==> src/rtl/alu_ctrl_pkg.sv <==
// ALU control codes shared by the EX-stage decoder and the multiply sequencer,
// plus the multiply sequencer state type.
package alu_ctrl_pkg;

  localparam logic [2:0] ALU_NOP = 3'b000;
  localparam logic [2:0] ALU_ADD = 3'b001;
  localparam logic [2:0] ALU_SUB = 3'b010;
  localparam logic [2:0] ALU_AND = 3'b011;
  localparam logic [2:0] ALU_OR  = 3'b100;
  localparam logic [2:0] ALU_MUL = 3'b101;

  typedef enum logic [1:0] {
    IDLE = 2'd0,
    RUN  = 2'd1,
    DONE = 2'd2
  } mul_state_t;

  function automatic logic is_mul(input logic [2:0] ctrl);
    return ctrl == ALU_MUL;
  endfunction

endpackage

==> src/rtl/mul_shift_add_dp.sv <==
// Shift-add multiply datapath: multiplicand/multiplier shift registers and the
// partial-product accumulator. Sequencing is owned by mul_sequencer.
module mul_shift_add_dp
  import alu_ctrl_pkg::*;
#(
  parameter int unsigned WIDTH = 32
) (
  input  logic             clk_i,
  input  logic             clear,
  input  logic             load,
  input  logic             step,
  input  logic [WIDTH-1:0] data1_i,
  input  logic [WIDTH-1:0] data2_i,
  output logic [WIDTH-1:0] acc_next
);

  logic [WIDTH-1:0] mcand;
  logic [WIDTH-1:0] mplier;
  logic [WIDTH-1:0] acc;

  // Sum for the current step; wraps modulo 2^WIDTH, which is the wanted low half.
  assign acc_next = mplier[0] ? (acc + mcand) : acc;

  always_ff @(posedge clk_i) begin
    if (clear) begin
      mcand  <= '0;
      mplier <= '0;
      acc    <= '0;
    end else if (load) begin
      mcand  <= data1_i;
      mplier <= data2_i;
      acc    <= '0;
    end else if (step) begin
      acc    <= acc_next;
      mcand  <= mcand << 1;
      mplier <= mplier >> 1;
    end
  end

endmodule

==> src/rtl/mul_sequencer.sv <==
// EX-stage iterative multiply controller: runs a WIDTH-step shift-add loop for
// MUL and holds the pipeline until the product is registered on result_o.
module mul_sequencer
  import alu_ctrl_pkg::*;
#(
  parameter int unsigned WIDTH = 32
) (
  input  logic             clk_i,
  input  logic             rst_i,
  input  logic             start_i,
  input  logic [2:0]       ALUCtrl_i,
  input  logic             flush_i,
  input  logic [WIDTH-1:0] data1_i,
  input  logic [WIDTH-1:0] data2_i,
  output logic             stall_o,
  output logic             busy_o,
  output logic             done_o,
  output logic [WIDTH-1:0] result_o
);

  localparam int unsigned CW = (WIDTH > 1) ? $clog2(WIDTH) : 1;
  localparam logic [CW-1:0] LAST = CW'(WIDTH - 1);

  mul_state_t       state;
  logic [CW-1:0]    cnt;
  logic             post_rst;
  logic             trigger;
  logic             dp_clear;
  logic             dp_load;
  logic             dp_step;
  logic [WIDTH-1:0] acc_next;

  // The cycle after reset never starts a multiply, so stall_o stays low there.
  assign trigger  = start_i && is_mul(ALUCtrl_i) && !flush_i && !post_rst;

  assign dp_clear = rst_i || flush_i;
  assign dp_load  = (state == IDLE) && trigger;
  assign dp_step  = (state == RUN);

  assign stall_o  = !rst_i && !flush_i &&
                    (((state == IDLE) && trigger) || (state == RUN));
  assign busy_o   = !rst_i && (state == RUN);
  assign done_o   = !rst_i && (state == DONE);

  mul_shift_add_dp #(
    .WIDTH (WIDTH)
  ) u_dp (
    .clk_i    (clk_i),
    .clear    (dp_clear),
    .load     (dp_load),
    .step     (dp_step),
    .data1_i  (data1_i),
    .data2_i  (data2_i),
    .acc_next (acc_next)
  );

  always_ff @(posedge clk_i) begin
    if (rst_i) begin
      state    <= IDLE;
      cnt      <= '0;
      result_o <= '0;
      post_rst <= 1'b1;
    end else begin
      post_rst <= 1'b0;
      if (flush_i) begin
        state <= IDLE;
        cnt   <= '0;
      end else begin
        unique case (state)
          IDLE: begin
            if (trigger) begin
              state <= RUN;
              cnt   <= '0;
            end
          end
          RUN: begin
            cnt <= cnt + 1'b1;
            if (cnt == LAST) begin
              result_o <= acc_next;
              state    <= DONE;
            end
          end
          // The stalled MUL is still in EX here; start_i must not retrigger.
          DONE:    state <= IDLE;
          default: state <= IDLE;
        endcase
      end
    end
  end

endmodule

==> config.mk <==
export PLATFORM = asap7
export DESIGN_NAME = mul_sequencer
export DESIGN_NICKNAME = d
export VERILOG_FILES = /design/src/rtl/alu_ctrl_pkg.sv /design/src/rtl/mul_shift_add_dp.sv /design/src/rtl/mul_sequencer.sv
export SDC_FILE = /design/constraint.sdc
export NUM_CORES = 1
export LEC_CHECK = 0
export BUFFER_PORTS_ARGS = -buffer_cell BUFx2_ASAP7_75t_R
export CORE_ASPECT_RATIO = 1.4
export CORE_MARGIN = 0.5
export CORE_UTILIZATION = 35
export CORNER = TC
export DETAILED_ROUTE_END_ITERATION = 12
export GPL_TIMING_DRIVEN = 0
export RECOVER_POWER = 25
export SYNTH_ARGS = -nofsm -noshare
export SYNTH_HDL_FRONTEND = slang
export SYNTH_HIERARCHICAL = 1
export SYNTH_MINIMUM_KEEP_SIZE = 0
export SYNTH_SLANG_ARGS = --single-unit
==> constraint.sdc <==
# times in ps, capacitances in fF
create_clock -name clk_i -period 464 [get_ports clk_i]
set_input_delay 69.6 -clock clk_i [delete_from_list [all_inputs] [get_ports clk_i]]
set_output_delay 69.6 -clock clk_i [all_outputs]
set_load 2 [all_outputs]
== Word-level counts from Yosys, hierarchy flattened ==
Cells that the tools add are included.

* Register bits: 136
* Input bits: 71
* Output and inout port bits: 35
* Logic and storage cells: 48

* Add/subtract/negate cells: 2
* Equal/unequal tests: 6
* Muxes and demuxes: 11
* Bitwise logic cells: 1
* Reductions and logical operators: 21

{| class="wikitable"
|+ Operators by type and width
! kind !! number
|-
| $mux 32 || 5
|-
| $add 32x32->32 || 1
|-
| $pmux 5 s2 || 1
|-
| $logic_and 1x1->1 || 8
|-
| $add 5x1->5 const B || 1
|-
| $eq 5x5->1 const B || 1
|-
| $mux 5 || 1
|-
| $mux 2 || 2
|-
| $pmux 2 s2 || 1
|-
| $reduce_and 2->1 || 2
|-
| $reduce_bool 2->1 || 2
|-
| $reduce_or 2->1 || 2
|-
| $eq 3x3->1 const B || 1
|-
| $logic_not 1->1 || 3
|-
| $reduce_and 3->1 || 1
|-
| $eq 2x1->1 const B || 1
|-
| $eq 2x2->1 const B || 1
|-
| $logic_not 2->1 || 1
|-
| $logic_or 1x1->1 || 2
|-
| $ne 2x1->1 const B || 1
|-
| $ne 2x2->1 const B || 1
|-
| $mux 1 || 1
|-
| $not 1->1 || 1
|}

== Logic depth before layout (Yosys ltp) ==
Gate-level depths: netlist of run 1.

* Word-level depth: 7
* Gate-level depth with buffers: 13
* Depth with buffers taken out: 13

== Cells and area by module ==
The synthesis of run 1 kept the hierarchy.

{| class="wikitable"
|+ Modules (own cells, without submodules)
! module !! times used !! cells each !! area each (sq um) !! sequential area each (sq um)
|-
| mul_shift_add_dp || 1 || 1,015 || 122.589 || 27.994
|-
| mul_sequencer || 1 || 196 || 24.946 || 11.664
|}

== Worst setup path after synthesis of run 1 ==
Ideal clock, no wire load.

* Path kind: register to register
* Start: register u_dp.mcand[0]
* End: register result_o[18]
* Setup time: 6.8 ps
* Data arrival time: 423.5 ps
* Required time: 457.2 ps
* Slack: 33.8 ps
* Stages on the path, launching flop included: 12
* Buffers on the path: 0
* Period minus slack after synthesis: 430.2 ps
* Cell sequence: DFFHQNx1 > NOR2x1 > FAx1 > MAJx2 > OA211x2 > OR4x1 > AOI211x1 > OA21x2 > XNOR2x1 > AND2x2 > XNOR2x2 > OA211x2

* Longest elaborated chain between the ends: 2

{| class="wikitable"
|+ RTL lines
! element !! line !! RTL
|-
| from (decl) || mul_shift_add_dp.sv:17 || <nowiki>logic [WIDTH-1:0] mcand;</nowiki>
|-
| from (signal assigned) || mul_shift_add_dp.sv:30 || <nowiki>mcand <= data1_i;</nowiki>
|-
| from (signal assigned) || mul_shift_add_dp.sv:35 || <nowiki>mcand <= mcand << 1;</nowiki>
|-
| $add 32x32->32 || mul_shift_add_dp.sv:22 || <nowiki>assign acc_next = mplier[0] ? (acc + mcand) : acc;</nowiki>
|-
| $mux 32 || mul_shift_add_dp.sv:22 ||
|-
| named net acc_next[18] || mul_sequencer.sv:31 || <nowiki>logic [WIDTH-1:0] acc_next;</nowiki>
|-
| to (signal assigned) || mul_sequencer.sv:79 || <nowiki>result_o <= acc_next;</nowiki>
|-
| to (decl) || mul_sequencer.sv:18 || <nowiki>output logic [WIDTH-1:0] result_o</nowiki>
|}

The timed path passes the listed nets, and every way through them passes these cells.
A chain may end at the register's enable or synchronous reset.

== Worst setup path in the final report of run 1 ==
* Start: register u_dp.mcand[1]
* End: register result_o[28]

Same word-level chain as after synthesis.

==> metrics.txt, run 1 <==
post-route ant nets=0; critical path startpoint category=flop; 1st-iter DRT viols=193; slowest stage cell, crit path=DFFHQNx1; largest net degree at the start of global routing=17; post-synthesis compound-gate area fraction=0.265; clock sinks=136; Critical Path End Type=flop; CTS H-tree lvls=4; DR pass1 iterations=4; crit path time final=455 ps; crit share post-route=0.981; XOR/XNOR share of the synthesized area=0.0812; port bufs=105; share of cells above drive strength 1=0.419; Slew Viols, Final=0; sw power=192 µW; fill cell count=2120; DRC=0; power share of the combinational group=0.041; PD cells=5310 nW/µm²; VDD IR-drop max=3.29 mV; dominant synthesized flop cell=DFFHQNx1; status=completed; Mapped Nets=1283; Leak=0.184 µW; core box area=415 µm²; simple-gate share of the synthesized area=0.273; sequential-to-total area share from yosys stat=0.269; Worst-path clk slew=13 ps; gr usage total=0.0945; vias post-DR=11200; Clock Skew=16.0 ps; setup violators final=0; Root Buffer=BUFx8; Max-Slew Margin vs Limit=0.761; Top Family by Delay on Critical Path=compound AO/OA/AOI/OAI gates; Seq pwr share=0.391; internal power consumption=708 µW; setup slack at placement=-6.26 ps; post-synth top area share=0.269; I/O Pins=106; ranking of synthesized cells by area=DFFHQNx1, OA211x2, NAND2x1; CP cell instances=INVx1 > FAx1 > MAJx2 > OA211x2 > OR4x1 > AO21x1 > OA21x2 > OA221x2 > OR4x1 > AND4x1 > OA211x2; Synth Register Bits=136; Die Ht=25.3 µm; post-synthesis cell area=148 µm²; main combinational cell family by area after synthesis=simple AND/OR/NAND/NOR gates; Max stage delay on crit path=55 ps; post-synth cell types=45; Synth Area per Inst=0.122 µm²; starting density of the core=0.355; DP HPWL=2810 µm; max frequency=2.20 GHz; WS Path Type=flop to flop; worst path arrival time=524 ps; hold crit path type=primary input to flop; Layout Cells excl Fill=1538; adder-cell share of the synthesized area=0.0201; final hold vios=0; Skew-Pair Late Insertion Delay=87 ps; Worst Tran Pin Value=76.6 ps; Buf/Inv on CP=1; ant diodes=0; Clock power frac=0.568; Synth area leader=DFFHQNx1; Clock Tree Buf Depth=2; first-pass GRT wire length=5480 µm; cell row count=89; RePlAce Congestion=0.576; crit path max fanout=6; Req. time, crit path=532 ps; Die X=18.4 µm; Die Area=464 µm²; vias in the first global route=10400; Synth async-reset ratio=0; Sw Share=0.213; maxcap violations=0; Ys Warns=33; wire length per cell=2.32 µm; area grow syn2layout=14.7%; post-DR vias/cell=7.26; GR Overflow Total=0; Final WS setup=8.74 ps; Post-Route WL=3580 µm; Cells after DPL=1494; Final Net Count=1419; Synth Instances=1211; hold_ws=4.59 ps; CTS buffer count=17; CTS tree=built
## worst paths after layout
| kind | from | to | slack (ps) | cells after the start |
|---|---|---|---|---|
| worst max-delay path | u_dp/mcand[1] | result_o[28] | 9 | 11 |
| worst min-delay path | data2_i[13] | u_dp/mplier[13] | 5 | 3 |
| worst max register to register | u_dp/mcand[1] | result_o[28] | 9 | 11 |
| worst min register to register | cnt[3] | cnt[3] | 67 | 1 |
## placed cells by master, fill, tap and decap left out, drive strengths merged
cell type,count
BUF,250
NAND2,141
DFFHQN,136
OA211,133
INV,116
NOR2,93
AOI21,80
OR3,49
XNOR2,46
AND2,38
AND3,30
OAI21,28
XOR2,28
AND4,28
AO21,23
OA21,21
OR4,21
MAJ,21
OR2,18
AOI211,8
AND5,7
AOI221,6
OR5,5
AO211,5
NAND3,5
NOR3,4
AO221,4
AO22,3
OA222,2
AO32,2
OA22,2
AOI22,2
OAI22,1
AO31,1
OA31,1
OA221,1
FA,1
## flip-flops by register name, indices dropped and copies added (netlist names)
signal       cells
result_o        32
u_dp/acc        32
u_dp/mcand      32
u_dp/mplier     32
cnt              5
state            2
post_rst         1
## stage by stage
step / utilization / power, µW / TNS [ps] / cell area (µm²)
final: 0.408 / 900 / 0 / 169
after global routing: 0.408 / 920 / -1.03 / 169
after CTS: 0.406 / 907 / 0 / 169
after detailed placement: 0.386 / 398 / -6.26 / 160
after global placement: 0.386 / 398 / -4.75 / 160
after floorplan: - / 381 / 0 / 148
## layer usage
metal | global-route usage | routed length (µm)
M2 | 0.203 | 1370
M3 | 0.205 | 1870
M4 | 0.0215 | 243
M5 | 0.0276 | 97
M6 | 0 | 0
M7 | 0 | 0
## worst register-to-register path, delay by kind of cell, from the launching register on
kind / cells / stage delay (ps)
adders and majority gates: 2 / 67
buffers and inverters: 1 / 25
DFF: 1 / 55
AOI/OAI and AO/OA: 5 / 185
and+or+nand+nor: 3 / 108
## power groups by stage
stage          sequential, µW  clock [µW]  combinational, µW
4_1_cts                   352         518               36.9
3_3_place_gp              362           0               36.4
2_1_floorplan             361           0               19.7
3_5_place_dp              362           0               36.6
5_1_grt                   351         530               38.5
6_report                  352         511               36.6
## area by class of cell
class | instances | area [µm²] | share of cell area
inverters | 111 | 4.87 | 0.0288
repair buffers | 117 | 8.75 | 0.0517
multi-input cells | 858 | 94.2 | 0.557
clock buffers | 27 | 7.42 | 0.0438
clock inverters | 5 | 0.467 | 0.00276
flip-flops and latches | 136 | 39.7 | 0.234
well taps | 178 | 5.19 | 0.0307
plain buffers | 106 | 8.70 | 0.0514
## timing repair
item | in CTS | in global routing
gates resized for setup | 1 | 0
endpoints found under the setup margin | 4 | 2
pin swaps | 1 | 4
hold endpoints to repair | 1 | 0
setup buffers | 2 | 9
hold buffers | 1 | 0
## cell usage after synthesis (3+ instances only)
| library cell | n |
|---|---|
| NOR2x1 | 93 |
| DFFHQNx1 | 136 |
| BUFx3 | 11 |
| XNOR2x2 | 38 |
| OR5x1 | 5 |
| AO22x1 | 3 |
| AND4x1 | 28 |
| OR4x1 | 21 |
| INVx1 | 111 |
| AND3x1 | 29 |
| AO221x1 | 4 |
| OR3x1 | 48 |
| BUFx6f | 12 |
| OA211x2 | 133 |
| AOI211x1 | 8 |
| XNOR2x1 | 8 |
| AO21x1 | 21 |
| AND5x1 | 7 |
| OA21x2 | 21 |
| BUFx2 | 82 |
| NOR3x1 | 4 |
| OAI21x1 | 28 |
| OR2x2 | 18 |
| AO211x2 | 5 |
| AOI21x1 | 80 |
| AOI221x1 | 6 |
| AND2x2 | 38 |
| MAJx2 | 21 |
| NAND2x1 | 140 |
| NAND3x1 | 5 |
| XOR2x2 | 28 |
## kinds of logic (layout without fill, tap and decap cells)
kind of cell / Yosys count / count (layout)
flops: 136 / 136
compound gates: 323 / 323
fa+ha+maj: 22 / 22
xor+xnor: 74 / 74
simple gates: 439 / 439
buf+inv: 217 / 366
Power figures use the tool's default switching activity.
==> run 2: changes to the inputs <==
--- a/config.mk
+++ b/config.mk
@@ -5,13 +5,13 @@
 export SDC_FILE = /design/constraint.sdc
 export NUM_CORES = 1
 export LEC_CHECK = 0
+export ABC_AREA = 1
 export BUFFER_PORTS_ARGS = -buffer_cell BUFx2_ASAP7_75t_R
 export CORE_ASPECT_RATIO = 1.4
 export CORE_MARGIN = 0.5
 export CORE_UTILIZATION = 35
 export CORNER = TC
 export DETAILED_ROUTE_END_ITERATION = 12
-export GPL_TIMING_DRIVEN = 0
 export RECOVER_POWER = 25
 export SYNTH_ARGS = -nofsm -noshare
 export SYNTH_HDL_FRONTEND = slang
==> run 2 against run 1 <==
- the flow now finishes with violations (capacitance limit, slew limit)
- sequential share of layout area up 0.50 points
- first-iteration DRC count down 14%
- final area down 2.1%
- flip-flop and latch count unchanged
- area after synthesis up 1.3%
- routed wire length down 17%
- combinational power down 27%
- global-route usage down 1.5 points
- sequential power about the same
- final cell count down 1.6%
- power up 6.0%
- synthesized cell count up 3.1%
- critical endpoint is now result_o[30]
- highest routed layer unchanged
==> metrics.txt, run 2 <==
status=finished, violations left (was completed); failing checks=capacitance limit, slew limit; Synth Area per Inst=0.120 µm² (was 0.122 µm²); main combinational cell family by area after synthesis=compound AO/OA/AOI/OAI gates (was simple AND/OR/NAND/NOR gates); most used cell, CP=INVx1; Max-Slew Margin vs Limit=-0.377 (was 0.761); clock sinks=136 (unchanged); critical path startpoint category=flop (unchanged); M3 Routed Length=1490 µm (was 1870 µm); Root Buffer=BUFx8 (unchanged); final hold vios=0 (unchanged); M4 wire length=176 µm (was 243 µm); Post-Route WL=2980 µm (was 3580 µm); Skew-Pair Late Insertion Delay=80 ps (was 87 ps); maxcap violations=1 (was 0); port bufs=105 (unchanged); Post-CTS Setup Bufs=0 (was 2); largest net degree at the start of global routing=66 (was 17); post-synth cell types=38 (was 45); Critical Path End Type=flop (unchanged); crit share post-route=0.871 (was 0.981); setup violators final=0 (unchanged); Critical Path Stages=14 (was 11); vias post-DR=9930 (was 11200); WS Path Type=flop to flop (unchanged); DP HPWL=2380 µm (was 2810 µm); Slew Viols, Final=33 (was 0); simple-gate share of the synthesized area=0.253 (was 0.273); M2 wire length=1260 µm (was 1370 µm); 1st-iter DRT viols=166 (was 193); post-DR vias/cell=6.56 (was 7.26); Synth Register Bits=136 (unchanged); slowest stage cell, crit path=DFFHQNx1 (unchanged); gr usage total=0.0798 (was 0.0945); RePlAce Congestion=0.522 (was 0.576); cell row count=90 (was 89); fin util=0.392 (was 0.408); DP Area=157 µm² (was 160 µm²); post-route ant nets=0 (unchanged); hold crit path type=primary input to flop (unchanged); PD cells=5760 nW/µm² (was 5310 nW/µm²); most common cell in the netlist=INVx1 (was NAND2x1); last element of the critical path=result_o[30] (was result_o[28]); Max stage delay on crit path=68 ps (was 55 ps); first-pass GRT wire length=4760 µm (was 5480 µm); DR pass1 iterations=4 (unchanged); CTS Hold Bufs=0 (was 1); fill cell count=2077 (was 2120); max frequency=2.48 GHz (was 2.20 GHz); ant diodes=0 (unchanged); vias in the first global route=9351 (was 10400); area grow syn2layout=10.8% (was 14.7%); Resized cells post-CTS=0 (was 1); Worst Tran Pin Value=441 ps (was 76.6 ps); top cells by count, synth=INVx1, DFFHQNx1, AOI21x1, NOR2x1, AND2x2 (was NAND2x1, DFFHQNx1, OA211x2, INVx1, NOR2x1); wire length per cell=1.96 µm (was 2.32 µm); Die Area=470 µm² (was 464 µm²); Worst Setup SP=u_dp/acc[1] (was u_dp/mcand[1]); Final Net Count=1393 (was 1419); Worst-path clk slew=13 ps (about the same); finished layout cell area=166 µm² (was 169 µm²); post-synthesis cell area=150 µm² (was 148 µm²); core box area=423 µm² (was 415 µm²); Top Family by Delay on Critical Path=simple AND/OR/NAND/NOR gates (was compound AO/OA/AOI/OAI gates); Leak=0.162 µW (was 0.184 µW); Buf/Inv on CP=3 (was 1); VDD IR-drop max=3.19 mV (was 3.29 mV); GR Overflow Total=0 (unchanged); most common cell after layout, fill and taps aside=INVx1 (was BUFx2); Die X=18.5 µm (was 18.4 µm); CP cell instances=INVx1 > FAx1 > INVx1 > NAND2x1 > NOR2x1 > OAI21x1 > NOR2x1 > OAI21x1 > NAND3x1 > NAND2x1 > AOI21x1 > INVx1 > NAND3x2 > AOI21x1 (was INVx1 > FAx1 > MAJx2 > OA211x2 > OR4x1 > AO21x1 > OA21x2 > OA221x2 > OR4x1 > AND4x1 > OA211x2); Clock Tree Buf Depth=2 (unchanged); worst r2r dst=result_o[30] (was result_o[28]); crit path time final=404 ps (was 455 ps); Synth async-reset ratio=0 (unchanged); CTS buffer count=17 (unchanged); Crit Reg-Reg Startpoint=u_dp/acc[1] (was u_dp/mcand[1]); Hold Crit Start=rst_i (was data2_i[13]); post-synth top area share=0.265 (was 0.269); crit path max fanout=4 (was 6); Worst R2R Path Depth=14 (was 11); CTS H-tree lvls=4 (unchanged); CTS tree=built (unchanged); Ys Warns=33 (unchanged); Synth area leader=DFFHQNx1 (unchanged); dominant synthesized flop cell=DFFHQNx1 (unchanged); setup TNS=0 ps (unchanged); sequential-to-total area share from yosys stat=0.265 (was 0.269); Clock Skew=6.42 ps (was 16.0 ps); Req. time, crit path=520 ps (was 532 ps); post-synthesis compound-gate area fraction=0.302 (was 0.265); starting density of the core=0.354 (was 0.355); I/O Pins=106 (unchanged); most frequent cells in the layout=INVx1, DFFHQNx1, AOI21x1 (was BUFx2, NAND2x1, DFFHQNx1); adder-cell share of the synthesized area=0.00400 (was 0.0201); share of cells above drive strength 1=0.277 (was 0.419); RSZ-0062 raised after global routing=false; Die Ht=25.5 µm (was 25.3 µm); Mapped Nets=1321 (was 1283); r2r setup slk=60 ps (was 9 ps); DRC=0 (unchanged); ranking of synthesized cells by area=DFFHQNx1, AOI21x1, OAI21x1 (was DFFHQNx1, OA211x2, NAND2x1); Synth Instances=1249 (was 1211); worst path arrival time=460 ps (was 524 ps); XOR/XNOR share of the synthesized area=0.0660 (was 0.0812)
[run 2: cell count changes after synthesis, sizes merged, moves of 42 or more]
cell   previous run  this run
OA211           133         5
INV             111       201
AND2             38       104
OAI21            28        94
AOI21            80       132
OR3              49         0
AO21             23        65
NAND2           141        99
[run 2: metal layers]
| layer | up-vias | track usage | part of all wire |
|---|---|---|---|
| M1 | 4178 | - | - |
| M2 | 5374 | 0.180 | 0.42 |
| M3 | 327 | 0.165 | 0.50 |
| M4 | 51 | 0.0211 | 0.059 |
| M5 | 0 | 0.0206 | 0.017 |
| M6 | 0 | 0 | 0 |
| M7 | - | 0 | 0 |
[run 2: worst reg2reg max path, delay by kind of cell (launching register included)]
family	cells	stage delay, ps
flip-flops	1	68
buffers and inverters	3	82
AO/OA/AOI/OAI	4	84
AND/OR/NAND/NOR	6	117
adder cells (fa/ha/maj)	1	31
[run 2: final cells by class]
cell class,count,area (µm²),share of cell area
clock inverters,6,0.787,0.00475
inverters,201,9.04,0.0545
flip-flops and latches,136,39.7,0.239
repair buffers,119,9.19,0.0554
clock buffers,26,8.41,0.0508
multi-input cells,846,93.4,0.564
well taps,180,5.25,0.0317
[run 2: power breakdown]
group	switching (µW)	total (µW)	internal (µW)	leakage, µW
registers	0.846	352	351	0.0297
clock network	176	575	399	0.0141
logic	14.4	26.9	12.3	0.118
[run 2: worst min path at each step]
| stage | end | slack [ps] | depth (start not counted) |
|---|---|---|---|
| final | state[1] | 25 | 3 |
| after global routing | state[1] | 23 | 3 |
| after CTS | state[1] | 21 | 3 |
| after detailed placement | result_o[13] | 63 | 3 |
| after global placement | result_o[9] | 63 | 3 |
| after floorplan | post_rst | 59 | 0 |
[run 2: cell families after synthesis]
| kind of cell | after synthesis |
|---|---|
| and+or+nand+nor | 386 |
| adders and majority gates | 4 |
| AOI/OAI and AO/OA | 395 |
| DFF | 136 |
| xor gates and xnor gates | 61 |
| buffers and inverters | 267 |
[run 2: metrics by stage]
stage | hold slack, ps | power (µW) | cells | setup WS (ps)
finish | 24.5 | 954 | 1514 | 60.0
global route | 23.1 | 973 | 1514 | 37.9
CTS | 21.3 | 960 | 1514 | 61.6
detailed placement | 63.3 | 389 | 1482 | 66.3
global placement | 62.9 | 389 | 1482 | 72.3
floorplan | 59.0 | 377 | 1249 | 110
==> run 3: changes to the inputs <==
--- a/config.mk
+++ b/config.mk
@@ -5,7 +5,6 @@
 export SDC_FILE = /design/constraint.sdc
 export NUM_CORES = 1
 export LEC_CHECK = 0
-export ABC_AREA = 1
 export BUFFER_PORTS_ARGS = -buffer_cell BUFx2_ASAP7_75t_R
 export CORE_ASPECT_RATIO = 1.4
 export CORE_MARGIN = 0.5
==> run 3 against run 2 <==
- the run now ends clean
- final area shrank 1.4%
- clock-buffer cell count stayed put
- clock skew grew 8.4 ps
- sequential share of layout area is 0.34 points higher
- clock power is 8.7% lower
- combinational power increased by 24%
- worst hold slack worse by 20 ps
- power fell by 4.5%
- routed wire length increased by 12%
- flip-flop and latch count stayed put
- highest routed layer unchanged
==> metrics.txt, run 3 (synthesized netlist as in run 1, its figures left out) <==
crit path max fanout=6 (was 4); crit share post-route=0.975 (was 0.871); fill cell count=2138 (was 2077); hold_ws=4.37 ps (was 24.5 ps); Worst Setup SP=u_dp/acc[1] (unchanged); Critical Path End Type=flop (unchanged); Die Ht=25.3 µm (was 25.5 µm); Seq. cell area=39.7 µm² (unchanged); CTS Hold Bufs=1 (was 0); core box area=415 µm² (was 423 µm²); max frequency=2.21 GHz (was 2.48 GHz); Worst R2R Path Depth=11 (was 14); CTS tree=built (unchanged); Hold EP=u_dp/mcand[30] (was state[1]); Resized cells post-CTS=0 (unchanged); Leak=0.173 µW (was 0.162 µW); CTS H-tree lvls=4 (unchanged); Hold Crit Start=data1_i[30] (was rst_i); crit path time final=452 ps (was 404 ps); Pwr Total=911 µW (was 954 µW); Post-CTS Setup Bufs=0 (unchanged); post-DR vias/cell=7.45 (was 6.56); Clock Skew=14.8 ps (was 6.42 ps); Root Buffer=BUFx8 (unchanged); Crit Reg-Reg Startpoint=u_dp/acc[1] (unchanged); I/O Pins=106 (unchanged); RePlAce Congestion=0.581 (was 0.522); RSZ-0062 raised after global routing=false (unchanged); hold crit path type=primary input to flop (unchanged); Die Area=464 µm² (was 470 µm²); PD cells=5570 nW/µm² (was 5760 nW/µm²); Die X=18.4 µm (was 18.5 µm); ant diodes=0 (unchanged); port bufs=105 (unchanged); setup violators final=0 (unchanged); wire length per cell=2.28 µm (was 1.96 µm); Buf/Inv on CP=1 (was 3); r2r setup slk=12 ps (was 60 ps); clock sinks=136 (unchanged); post-route ant nets=0 (unchanged); Clock Tree Buf Depth=2 (unchanged); Skew-Pair Late Insertion Delay=87 ps (was 80 ps); area grow syn2layout=10.8% (about the same); Req. time, crit path=534 ps (was 520 ps); starting density of the core=0.355 (was 0.354); largest net degree at the start of global routing=59 (was 66); DRC=0 (unchanged); critical path startpoint category=flop (unchanged); share of cells above drive strength 1=0.385 (was 0.277); 1st-iter DRT viols=256 (was 166); VDD IR-drop max=3.19 mV (about the same); Max-Slew Margin vs Limit=0.316 (was -0.377); most frequent cells in the layout=NAND2x1, DFFHQNx1, OA211x2 (was INVx1, DFFHQNx1, AOI21x1); first-pass GRT wire length=5130 µm (was 4760 µm); Slew Viols, Final=0 (was 33); Final Net Count=1339 (was 1393); final hold vios=0 (unchanged); most common cell after layout, fill and taps aside=NAND2x1 (was INVx1); maxcap violations=0 (was 1); Top Family by Delay on Critical Path=compound AO/OA/AOI/OAI gates (was simple AND/OR/NAND/NOR gates); CTS buffer count=17 (unchanged); vias in the first global route=9978 (was 9351); CP cell instances=INVx1 > FAx1 > MAJx2 > OA211x2 > OR4x1 > AO21x1 > OA21x2 > OA221x2 > OR4x1 > AND4x1 > OA211x2 (was INVx1 > FAx1 > INVx1 > NAND2x1 > NOR2x1 > OAI21x1 > NOR2x1 > OAI21x1 > NAND3x1 > NAND2x1 > AOI21x1 > INVx1 > NAND3x2 > AOI21x1); GR Overflow Total=0 (unchanged); WS Path Type=flop to flop (unchanged); Max stage delay on crit path=61 ps (was 68 ps); Post-Route WL=3330 µm (was 2980 µm); cell row count=89 (was 90); slowest stage cell, crit path=DFFHQNx1 (unchanged); DR pass1 iterations=4 (unchanged); setup TNS=0 ps (unchanged); vias post-DR=10900 (was 9930); DP HPWL=2410 µm (was 2380 µm); status=completed (was finished, violations left); WHS Path Cells=3 (unchanged); Worst Tran Pin Value=219 ps (was 441 ps); Worst-path clk slew=13 ps (about the same); worst path arrival time=522 ps (was 460 ps); worst r2r dst=result_o[28] (was result_o[30]); gr usage total=0.0876 (was 0.0798); Multi-input gate area=94.2 µm² (was 93.4 µm²)
run 3: cell count changes in the layout (fill, tap and decap cells not counted), sizes merged, moves of 39 or more:
cell and delta:
AND2 -66, AO21 -42, AOI21 -52, INV -89, NAND2 +42, NAND3 -39
OA211 +128, OAI21 -66, OR3 +49
run 3: power by group:
group          internal [µW]  switching (µW)
clock network            354             171
logic                   13.5            19.7
registers                351            1.13
total                    719             192
run 3: area by class of cell:
type,count,area share
tap,178,0.0318
clock inverter,6,0.00286
multi-input combinational,858,0.577
clock buffer,26,0.0468
timing repair buffer,143,0.0691
sequential,136,0.243
inverter,111,0.0302
run 3: worst max-delay path by stage:
stage | depth (start not counted) | endpoint
global route | 11 | result_o[28]
floorplan | 11 | result_o[18]
finish | 11 | result_o[28]
CTS | 11 | result_o[28]
detailed placement | 11 | result_o[28]
global placement | 11 | result_o[28]
run 3: metal layers:
layer  GRT usage  vias to the layer above  wire [µm]
M6             0                        0          0
M7             0                        -          0
M5        0.0278                        0         91
M2         0.186                     6028       1290
M1             -                     4279          -
M3         0.186                      480       1720
M4        0.0240                       68        228
run 3: stage by stage:
stage / util / worst slack, ps / cell area (µm²) / std cells
floorplan: - / 33.8 / 148 / 1211
global placement: 0.374 / 27.3 / 155 / 1425
detailed placement: 0.374 / 23.6 / 155 / 1425
CTS: 0.394 / 19.0 / 163 / 1458
global route: 0.394 / 1.69 / 163 / 1458
finish: 0.394 / 11.7 / 163 / 1458
run 3: worst register-to-register path: cells and delay by family, from the launching register on:
kind	cells	stage delay [ps]
simple gates	3	103
compound gates	5	180
fa+ha+maj	2	70
flops	1	61
buf+inv	1	26
